===== src/rtl/spi_slave_ram_gen.sv =====
// SPI slave with on-chip RAM, sampled on clk: frame = cmd bit, 2-bit opcode, DATA_WIDTH payload.
// Latency: opcode executes one cycle after the last payload bit; readout starts on the following edge.
// Backpressure: none; the master owns framing via SS_n. Optional macro SPI_ADDR_AUTOINC_EN.
module spi_slave_ram_gen #(
    parameter int DATA_WIDTH = 8,
    parameter int ADDR_WIDTH = 8
) (
    input  logic clk,
    input  logic rst,
    input  logic SS_n,
    input  logic MOSI,
    output logic MISO,
    output logic frame_err
);

    localparam int CNT_W = $clog2(DATA_WIDTH + 2);
    localparam int RX_W  = DATA_WIDTH + 2;

    typedef enum logic [2:0] {
        S_IDLE,
        S_CHK_CMD,
        S_SHIFT,
        S_EXEC,
        S_TX,
        S_DONE
    } state_t;

    state_t                  state_q, state_d;
    logic                    cmd_q, cmd_d;
    logic [RX_W-1:0]         rx_q, rx_d;
    logic [CNT_W-1:0]        cnt_q, cnt_d;
    logic [DATA_WIDTH-1:0]   tx_q, tx_d;
    logic [ADDR_WIDTH-1:0]   wr_addr_q, wr_addr_d;
    logic [ADDR_WIDTH-1:0]   rd_addr_q, rd_addr_d;
    logic                    err_q, err_d;

    logic [DATA_WIDTH-1:0]   mem [2**ADDR_WIDTH];
    logic                    mem_we;
    logic [ADDR_WIDTH-1:0]   ram_addr;
    logic [DATA_WIDTH-1:0]   mem_rdata;

    logic [1:0]              opcode;
    logic [DATA_WIDTH-1:0]   payload;
    logic                    exec_err;

    // The received frame is laid out opcode-then-payload once SHIFT completes.
    assign opcode   = rx_q[RX_W-1:DATA_WIDTH];
    assign payload  = rx_q[DATA_WIDTH-1:0];
    // A frame is malformed when the command bit disagrees with opcode[1].
    assign exec_err = (state_q == S_EXEC) && (opcode[1] != cmd_q);

    // Single RAM port: writes use wr_addr, everything else reads through rd_addr.
    assign ram_addr  = (opcode == 2'b01) ? wr_addr_q : rd_addr_q;
    assign mem_rdata = mem[ram_addr];

    // Abort pulses are registered; malformed-frame pulses are flagged during EXEC itself.
    assign frame_err = err_q | exec_err;
    assign MISO      = (state_q == S_TX) & tx_q[DATA_WIDTH-1];

    // Next-state and datapath decode for the frame FSM.
    always_comb begin
        state_d   = state_q;
        cmd_d     = cmd_q;
        rx_d      = rx_q;
        cnt_d     = cnt_q;
        tx_d      = tx_q;
        wr_addr_d = wr_addr_q;
        rd_addr_d = rd_addr_q;
        err_d     = 1'b0;
        mem_we    = 1'b0;
        case (state_q)
            S_IDLE: begin
                cnt_d = '0;
                if (!SS_n) state_d = S_CHK_CMD;
            end
            S_CHK_CMD: begin
                if (SS_n) begin
                    state_d = S_IDLE;
                    err_d   = 1'b1;
                end else begin
                    cmd_d   = MOSI;
                    cnt_d   = '0;
                    state_d = S_SHIFT;
                end
            end
            S_SHIFT: begin
                if (SS_n) begin
                    state_d = S_IDLE;
                    err_d   = 1'b1;
                end else begin
                    rx_d  = {rx_q[RX_W-2:0], MOSI};
                    cnt_d = cnt_q + CNT_W'(1);
                    if (cnt_q == CNT_W'(DATA_WIDTH + 1)) state_d = S_EXEC;
                end
            end
            S_EXEC: begin
                cnt_d = '0;
                if (!exec_err) begin
                    case (opcode)
                        2'b00: wr_addr_d = payload[ADDR_WIDTH-1:0];
                        2'b01: begin
                            mem_we = 1'b1;
`ifdef SPI_ADDR_AUTOINC_EN
                            wr_addr_d = wr_addr_q + ADDR_WIDTH'(1);
`endif
                        end
                        2'b10: rd_addr_d = payload[ADDR_WIDTH-1:0];
                        default: begin
                            tx_d = mem_rdata;
`ifdef SPI_ADDR_AUTOINC_EN
                            rd_addr_d = rd_addr_q + ADDR_WIDTH'(1);
`endif
                        end
                    endcase
                end
                // SS_n high here still lets the operation land, but skips readout.
                if (SS_n)                                  state_d = S_IDLE;
                else if (!exec_err && opcode == 2'b11)     state_d = S_TX;
                else                                       state_d = S_DONE;
            end
            S_TX: begin
                if (SS_n) begin
                    state_d = S_IDLE;
                    err_d   = 1'b1;
                end else begin
                    tx_d  = {tx_q[DATA_WIDTH-2:0], 1'b0};
                    cnt_d = cnt_q + CNT_W'(1);
                    if (cnt_q == CNT_W'(DATA_WIDTH - 1)) state_d = S_DONE;
                end
            end
            S_DONE: begin
                if (SS_n) state_d = S_IDLE;
            end
            default: state_d = S_IDLE;
        endcase
    end

    // Control and datapath registers; reset drops any in-flight frame silently.
    always_ff @(posedge clk or posedge rst) begin
        if (rst) begin
            state_q   <= S_IDLE;
            cmd_q     <= 1'b0;
            rx_q      <= '0;
            cnt_q     <= '0;
            tx_q      <= '0;
            wr_addr_q <= '0;
            rd_addr_q <= '0;
            err_q     <= 1'b0;
        end else begin
            state_q   <= state_d;
            cmd_q     <= cmd_d;
            rx_q      <= rx_d;
            cnt_q     <= cnt_d;
            tx_q      <= tx_d;
            wr_addr_q <= wr_addr_d;
            rd_addr_q <= rd_addr_d;
            err_q     <= err_d;
        end
    end

    // RAM array is intentionally not reset.
    always_ff @(posedge clk) begin
        if (mem_we) mem[ram_addr] <= payload;
    end

endmodule


===== config.mk =====
export PLATFORM = asap7
export DESIGN_NAME = spi_slave_ram_gen
export DESIGN_NICKNAME = d
export VERILOG_FILES = /design/src/rtl/spi_slave_ram_gen.sv
export SDC_FILE = /design/constraint.sdc
export NUM_CORES = 2
export LEC_CHECK = 0
export BUFFER_PORTS_ARGS = -buffer_cell BUFx2_ASAP7_75t_R
export CORE_MARGIN = 3
export CORE_UTILIZATION = 42
export CORNER = BC
export CTS_CLUSTER_SIZE = 28
export DETAILED_ROUTE_END_ITERATION = 7
export PLACE_DENSITY = 0.59
export SKIP_CTS_REPAIR_TIMING = 1
export SKIP_LAST_GASP = 1
export SYNTH_ARGS = -nofsm -noshare
export SYNTH_HDL_FRONTEND = slang
export SYNTH_SLANG_ARGS = --single-unit
export TNS_END_PERCENT = 10

===== constraint.sdc =====
# times in ps, capacitances in fF
create_clock -name clk -period 380 [get_ports clk]
set_input_delay 76 -clock clk [delete_from_list [all_inputs] [get_ports clk]]
set_output_delay 76 -clock clk [all_outputs]
set_load 2 [all_outputs]

===== asap7_excerpts/config.mk =====
# From asap7/config.mk (excerpt)
# The design's config.mk overrides what is set with ?=.
export DONT_USE_CELLS          = *x1p*_ASAP7* *xp*_ASAP7*
export DONT_USE_CELLS          += SDF* ICG*
export MIN_ROUTING_LAYER       ?= M2
export MIN_CLK_ROUTING_LAYER   ?= M4
export MAX_ROUTING_LAYER       ?= M7

===== asap7_excerpts/tech.lef =====
# From asap7/lef/asap7_tech_1x_201209.lef (excerpt)
LAYER M1
  TYPE ROUTING ;
  DIRECTION VERTICAL ;
  PITCH 0.036 ;
  WIDTH 0.018 ;
END M1
LAYER M2
  TYPE ROUTING ;
  DIRECTION HORIZONTAL ;
  WIDTH 0.018 ;
  PITCH 0.045 0.036 ;
END M2
LAYER M3
  TYPE ROUTING ;
  DIRECTION VERTICAL ;
  PITCH 0.036 ;
  WIDTH 0.018 ;
END M3
LAYER M4
  TYPE ROUTING ;
  DIRECTION HORIZONTAL ;
  PITCH 0.048 ;
  WIDTH 0.024 ;
END M4
LAYER M5
  TYPE ROUTING ;
  DIRECTION VERTICAL ;
  PITCH 0.048 ;
  WIDTH 0.024 ;
END M5
LAYER M6
  TYPE ROUTING ;
  DIRECTION HORIZONTAL ;
  PITCH 0.064 ;
  WIDTH 0.032 ;
END M6
LAYER M7
  TYPE ROUTING ;
  DIRECTION VERTICAL ;
  PITCH 0.064 ;
  WIDTH 0.032 ;
  TYPE ROUTING ;
  DIRECTION VERTICAL ;
END M7
# From asap7/lef/asap7sc7p5t_28_R_1x_220121a.lef (excerpt)
SITE asap7sc7p5t
  CLASS CORE ;
  SIZE 0.054 BY 0.270 ;
END asap7sc7p5t

===== asap7_excerpts/setRC.tcl =====
# From asap7/setRC.tcl (excerpt)
# Resistance in kohm and capacitance in fF, per um of wire. Final timing uses extracted values instead.
set_layer_rc -layer M2 -resistance 4.62311E-02 -capacitance 1.84542E-01
set_layer_rc -layer M3 -resistance 3.63251E-02 -capacitance 1.53955E-01
set_layer_rc -layer M4 -resistance 2.03083E-02 -capacitance 1.89434E-01
set_layer_rc -layer M5 -resistance 1.93005E-02 -capacitance 1.71593E-01
set_layer_rc -layer M6 -resistance 1.18619E-02 -capacitance 1.76146E-01
set_layer_rc -layer M7 -resistance 1.25311E-02 -capacitance 1.47030E-01
set_wire_rc -signal -resistance 3.23151E-02 -capacitance 1.73323E-01
set_wire_rc -clock -resistance 5.13971E-02 -capacitance 1.44549E-01

===== asap7_excerpts/cells.lib =====
/* Excerpt of the cell library that the flow read, with its values unchanged. Cells: for some kinds
   of gate, the type with the most instances after synthesis. It also covers part of the worst setup
   path after synthesis. Delay tables are given for some arcs of that path, cut to the rows and
   columns near its slews and loads. The other tables are samples, cut to their first index points.
   Units and nominal conditions, the same in each file, are given once. Other cells, attributes and
   tables are omitted. */
/* asap7/lib/NLDM/asap7sc7p5t_AO_RVT_FF_nldm_211120.lib.gz */
library (asap7sc7p5t_AO_RVT_FF_nldm_211120) {
  delay_model : table_lookup;
  capacitive_load_unit (1,ff);
  leakage_power_unit : "1pW";
  time_unit : "1ps";
  voltage_unit : "1V";
  nom_temperature : 0;
  nom_voltage : 0.77;
  operating_conditions (PVT_0P77V_0C) {
    process : 1;
    temperature : 0;
    voltage : 0.77;
  }
  lu_table_template (delay_template_7x7_x1) {
    variable_1 : input_net_transition;
    variable_2 : total_output_net_capacitance;
  }
  cell (AOI21x1_ASAP7_75t_R) {
    area : 0.11664;
    leakage_power () {
      value : 80.7926;
    }
    pin (Y) {
      direction : output;
      function : "(!A1 * !B) + (!A2 * !B)";
      max_capacitance : 23.04;
      timing () {
        related_pin : "A2";
        timing_sense : negative_unate;
        timing_type : combinational;
        cell_rise (delay_template_7x7_x1) {
          index_1 ("10, 20, 40, 80");
          index_2 ("0.36, 0.72, 1.44");
          values ( \
            "7.76555, 8.77546, 10.6628", \
            "9.39493, 10.5845, 12.7651", \
            "11.7534, 13.1869, 15.8286", \
            "15.2158, 17.0023, 20.3459" \
          );
        }
      }
    }
    pin (A1) {
      direction : input;
      capacitance : 1.23979;
    }
    pin (A2) {
      direction : input;
      capacitance : 1.08977;
    }
    pin (B) {
      direction : input;
      capacitance : 1.24162;
    }
  }
}
/* asap7/lib/NLDM/asap7sc7p5t_INVBUF_RVT_FF_nldm_220122.lib.gz */
library (asap7sc7p5t_INVBUF_RVT_FF_nldm_211120) {
  lu_table_template (delay_template_7x7_x1) {
    variable_1 : input_net_transition;
    variable_2 : total_output_net_capacitance;
  }
  cell (BUFx3_ASAP7_75t_R) {
    area : 0.08748;
    pin (Y) {
      direction : output;
      function : "A";
      max_capacitance : 92.16;
      timing () {
        related_pin : "A";
        timing_sense : positive_unate;
        timing_type : combinational;
        cell_rise (delay_template_7x7_x1) {
          index_1 ("5, 10, 20");
          index_2 ("5.76, 11.52, 23.04");
          values ( \
            "16.1685, 21.4832, 31.7658", \
            "17.6644, 22.9715, 33.2555", \
            "20.3944, 25.6585, 35.9459" \
          );
        }
      }
    }
    pin (A) {
      direction : input;
      capacitance : 0.693513;
    }
  }
  cell (INVx2_ASAP7_75t_R) {
    area : 0.05832;
    pin (Y) {
      direction : output;
      function : "!A";
      max_capacitance : 92.16;
      timing () {
        related_pin : "A";
        timing_sense : negative_unate;
        timing_type : combinational;
        cell_rise (delay_template_7x7_x1) {
          index_1 ("20, 40");
          index_2 ("1.44, 2.88");
          values ( \
            "8.25895, 11.2629", \
            "10.978, 14.9511" \
          );
        }
      }
    }
    pin (A) {
      direction : input;
      capacitance : 1.32045;
    }
  }
}
/* asap7/lib/NLDM/asap7sc7p5t_OA_RVT_FF_nldm_211120.lib.gz */
library (asap7sc7p5t_OA_RVT_FF_nldm_211120) {
  cell (OA21x2_ASAP7_75t_R) {
    area : 0.10206;
    leakage_power () {
      value : 118.393;
    }
    pin (Y) {
      direction : output;
      function : "(A1 * B) + (A2 * B)";
      max_capacitance : 92.16;
    }
    pin (A1) {
      direction : input;
      capacitance : 0.618357;
    }
    pin (A2) {
      direction : input;
      capacitance : 0.64849;
    }
    pin (B) {
      direction : input;
      capacitance : 0.636321;
    }
  }
}
/* asap7/lib/NLDM/asap7sc7p5t_SIMPLE_RVT_FF_nldm_211120.lib.gz */
library (asap7sc7p5t_SIMPLE_RVT_FF_nldm_250407) {
  lu_table_template (delay_template_7x7) {
    variable_1 : input_net_transition;
    variable_2 : total_output_net_capacitance;
  }
  cell (AND2x2_ASAP7_75t_R) {
    area : 0.08748;
    cell_leakage_power : 91.3895;
    leakage_power () {
      value : 91.3895;
    }
    pin (Y) {
      direction : output;
      function : "(A * B)";
      max_capacitance : 92.16;
    }
    pin (A) {
      direction : input;
      capacitance : 0.565527;
    }
    pin (B) {
      direction : input;
      capacitance : 0.577011;
    }
  }
  cell (AND4x1_ASAP7_75t_R) {
    area : 0.10206;
    pin (Y) {
      direction : output;
      function : "(A * B * C * D)";
      max_capacitance : 46.08;
      timing () {
        related_pin : "B";
        timing_sense : positive_unate;
        timing_type : combinational;
        cell_rise (delay_template_7x7) {
          index_1 ("10, 20");
          index_2 ("0.72, 1.44, 2.88, 5.76");
          values ( \
            "21.2481, 24.134, 28.9659, 37.358", \
            "23.2168, 26.0965, 30.9288, 39.3194" \
          );
        }
      }
    }
    pin (A) {
      direction : input;
      capacitance : 0.65759;
    }
    pin (B) {
      direction : input;
      capacitance : 0.613859;
    }
    pin (C) {
      direction : input;
      capacitance : 0.612111;
    }
    pin (D) {
      direction : input;
      capacitance : 0.630056;
    }
  }
}
/* asap7/lib/NLDM/asap7sc7p5t_SEQ_RVT_FF_nldm_220123.lib */
library (asap7sc7p5t_SEQ_RVT_FF_nldm_220123) {
  power_lut_template (passive_power_template_7x1) {
    variable_1 : input_transition_time;
  }
  cell (DFFHQNx1_ASAP7_75t_R) {
    area : 0.2916;
    leakage_power () {
      value : 150.698;
    }
    pin (QN) {
      direction : output;
      function : "IQN";
      max_capacitance : 46.08;
    }
    pin (CLK) {
      direction : input;
      capacitance : 0.52201;
      internal_power () {
        when : "(!D * !QN)";
        fall_power (passive_power_template_7x1) {
          index_1 ("5, 10");
          values ( \
            "0.729938, 0.724046" \
          );
        }
      }
    }
    pin (D) {
      direction : input;
      capacitance : 0.62135;
    }
    ff (IQN,IQNN) {
      clocked_on : "CLK";
      next_state : "!D";
    }
  }
}

== Use of the excerpt's cells after synthesis ==
Cells by type
  AOI21x1: number 2072, total area 241.678 um^2
  DFFHQNx1: number 2048, total area 597.197 um^2
  AND2x2: number 1427, total area 124.834 um^2
  OA21x2: number 1139, total area 116.246 um^2
  BUFx3: number 122, total area 10.673 um^2
  AND4x1: number 18, total area 1.837 um^2
  INVx2: number 1, total area 0.058 um^2
  types not in the excerpt (29): number 2735, total area 306.326 um^2
  all cells: number 9562, total area 1398.849 um^2

== Worst setup path after synthesis, arc by arc ==
OpenSTA, ideal clock, no wires.
Start of the path
  path type: reg-to-reg
  clock arrival at the launching flip-flop: 0.0 ps
Arc by arc
  DFFASRHQNx1: pins CLK -> QN, transitions rise -> fall, input slew 0.0 ps, load capacitance 2.01 fF, cell delay 41.4 ps, output arrival 41.4 ps
  INVx2: pins A -> Y, transitions fall -> rise, input slew 22.2 ps, load capacitance 2.53 fF, cell delay 10.9 ps, output arrival 52.3 ps
  BUFx3: pins A -> Y, transitions rise -> rise, input slew 13.1 ps, load capacitance 7.79 fF, cell delay 20.4 ps, output arrival 72.7 ps
  AND4x1: pins B -> Y, transitions rise -> rise, input slew 18.7 ps, load capacitance 2.04 fF, cell delay 27.8 ps, output arrival 100.6 ps
  NOR2x2: pins A -> Y, transitions rise -> fall, input slew 18.2 ps, load capacitance 2.72 fF, cell delay 12.3 ps, output arrival 112.8 ps
  BUFx6f: pins A -> Y, transitions fall -> fall, input slew 13.6 ps, load capacitance 6.86 fF, cell delay 16.6 ps, output arrival 129.5 ps
  BUFx4f: pins A -> Y, transitions fall -> fall, input slew 9.4 ps, load capacitance 6.00 fF, cell delay 16.6 ps, output arrival 146.1 ps
  BUFx3: pins A -> Y, transitions fall -> fall, input slew 10.8 ps, load capacitance 10.10 fF, cell delay 22.0 ps, output arrival 168.1 ps
  OR3x1: pins B -> Y, transitions fall -> fall, input slew 19.7 ps, load capacitance 0.58 fF, cell delay 21.9 ps, output arrival 190.0 ps
  BUFx2: pins A -> Y, transitions fall -> fall, input slew 8.1 ps, load capacitance 5.41 fF, cell delay 19.9 ps, output arrival 209.9 ps
  BUFx3: pins A -> Y, transitions fall -> fall, input slew 16.4 ps, load capacitance 6.78 fF, cell delay 20.9 ps, output arrival 230.9 ps
  OR2x2: pins B -> Y, transitions fall -> fall, input slew 14.5 ps, load capacitance 0.58 fF, cell delay 17.6 ps, output arrival 248.5 ps
  BUFx2: pins A -> Y, transitions fall -> fall, input slew 6.0 ps, load capacitance 8.72 fF, cell delay 23.3 ps, output arrival 271.8 ps
  AOI21x1: pins A2 -> Y, transitions fall -> rise, input slew 24.4 ps, load capacitance 0.62 fF, cell delay 10.8 ps, output arrival 282.6 ps
End of the path
  data arrival time: 282.6 ps
  required time: 365.2 ps
  path slack: 82.6 ps

==> out/metrics.csv <==
metric,value,unit
cp-end-kind,flip-flop,
final-hold-violation-count,0,
cts_root_buf,BUFx16f,
core,3300,sq um
cp-start-kind,flip-flop,
cp.arrival,488,ps
drive_gt1_frac,0.378,
yosysSeqAreaShare,0.439,
drt_iter0_drc,1666,
ys_seq_elements,2091,
p_total,33.1,mW
grt_overflow,0,
die_x,63.7,um
finalClockSkew,17.6,ps
yosysTopAreaCellShare,0.427,
synthCells,9562,
io_buffers,5,
numCtsBuffers,115,
slew_violations,0,
clock_path_buffers,4,
viasPerCell,9.19,
rsz0062_at_grt,true,
synthArstFlopShare,0.0206,
setup_viol,78,
grt_usage,0.104,
grt_first_pass_wirelength,52300,um
ys.flop_type,DFFHQNx1,
min_period_over_period,1.06,
final_antenna_net_count,0,
synth_area,1400,sq um
cts_sinks,2091,
p_leak,1020,nW
tns,-727,ps
fill_cells,15200,
area_growth,4.69,%
hold_depth,3,
status,"finished, violations left",
path_class,flip-flop to flip-flop,
fin_area,1460,sq um
r2r_setup_slack,-23,ps
register_area,613,sq um
ys_types,36,
vias,91300,
wl_per_cell,3.67,um
max_freq,2.48,GHz
die-area,4060,sq um
critical_path.max_fanout,59,
num_rows,212,
violations,negative setup slack,
nets,9213,
synth.area.top_cells,"DFFHQNx1, AOI21x1, OAI22x1, AND2x2, OA21x2",
hold_path.class,input port to flip-flop,
yosys-top-cells-count,"AOI21x1, DFFHQNx1, AND2x2",
clk_latency,107,ps
yosys.cell_count.top_type,AOI21x1,
post_dp_cell_area,1400,sq um
relSlewSlack,0.413,
totalWireLength,36400,um
drc_errors,0,
num_io_pins,6,
cts_tree,done,
tightest_slew,188,ps
cp.required,465,ps
fin_crit,403,ps
antennaDiodeCount,0,
setup_ws,-22.9,ps
ir_drop,8.31,mV
syn_area_per_cell,0.146,sq um
maxCapViolCount,0,
chipHeight,63.7,um
clk_pin_slew,15,ps
gp_congestion,0.592,
reg2reg_depth,9,
grt_max_degree,60,
start_util,0.424,
synth_top_area_cell,DFFHQNx1,
htreeDepth,3,
yosys_warnings,1,
dp_hpwl,24800,um
multi_input_area,713,sq um
drt_first_pass_iters,5,
power.density,22600,nW/um^2
grt_pass1_vias,80100,
layer usage:
layer,up-vias,GRT usage,routed length [um]
M6,0,0.000151,5
M4,277,0.0154,2770
M7,-,0,0
M2,53600,0.258,15000
M5,4,0.0104,477
M3,4556,0.215,18100
M1,32900,-,-
critical path, cell delays in order (launching register included):
cell         delay [ps]
DFFASRHQNx1          49
BUFx3                28
NAND2x2              25
AO21x1               27
NOR2x1               25
BUFx3                30
NAND2x2              25
BUFx6f               25
NOR2x1               71
AOI21x1              18
logic make-up after synthesis:
kind of cell             count (synthesis)  synth area share
flip-flops                            2091             0.439
XOR/XNOR                                 2          0.000229
buffers and inverters                  966            0.0521
AND/OR/NAND/NOR                       2108             0.134
adder cells (fa/ha/maj)                  1         0.0000938
other                                    1         0.0000313
AO/OA/AOI/OAI                         4393             0.375
stage by stage:
step	util	std cells	hold slack [ps]	setup slack [ps]
after detailed placement	0.423	9728	35.9	9.16
after global placement	0.423	9728	35.4	9.57
after global routing	0.444	9937	1.17	-13.6
after floorplan	-	9604	34.7	82.6
final	0.444	9937	7.90	-22.9
after CTS	0.444	9935	-28.7	5.48
cells in the final DEF (no fill, tap or decap), types with 19 or more instances in the layout:
| master | n |
|---|---|
| BUFx3 | 247 |
| OAI22x1 | 948 |
| NOR2x1 | 264 |
| BUFx24 | 122 |
| AO21x1 | 68 |
| DFFASRHQNx1 | 43 |
| NAND2x1 | 31 |
| TIEHIx1 | 43 |
| OR4x1 | 119 |
| OR2x2 | 185 |
| BUFx12 | 22 |
| DFFHQNx1 | 2048 |
| BUFx6f | 181 |
| AND2x2 | 1427 |
| OA22x2 | 80 |
| AOI21x1 | 2072 |
| AO22x1 | 51 |
| OA21x2 | 1139 |
| AND3x1 | 19 |
path summary, 6_finish.rpt:
path | from | end
max reg2reg | rx_q[9]$_DFFE_PP0P_ | mem[180][0]$_DFFE_PP_
min reg2reg | mem[155][7]$_DFFE_PP_ | mem[155][7]$_DFFE_PP_
max in group asynchronous | rst | tx_q[1]$_DFFE_PP0P_
max | rx_q[9]$_DFFE_PP0P_ | mem[180][0]$_DFFE_PP_
min in group asynchronous | rst | rx_q[0]$_DFFE_PP0P_
min | MOSI | rx_q[0]$_DFFE_PP0P_
registers in the layout (all words and copies together) (netlist names):
name and flops:
mem 2048, rx_q 10, rd_addr_q 8, tx_q 8, wr_addr_q 8, cnt_q 4
state_q 3, cmd_q 1, err_q 1
area by class of cell:
class / instances / area share
Clock buffer: 175 / 0.0435
Clock inverter: 32 / 0.00280
Inverter: 19 / 0.000597
Multi-Input combinational cell: 6504 / 0.487
Sequential cell: 2091 / 0.419
Tap cell: 638 / 0.0127
Tie cell: 43 / 0.00128
Timing Repair Buffer: 435 / 0.0331
report_power, final:
group / switching, mW / total [mW] / internal, mW
sequential: 0.145 / 8.53 / 8.39
combinational: 9.52 / 16.3 / 6.77
clock: 3.16 / 8.24 / 5.07
total: 12.8 / 33.1 / 20.2
Power figures use the tool's default switching activity.
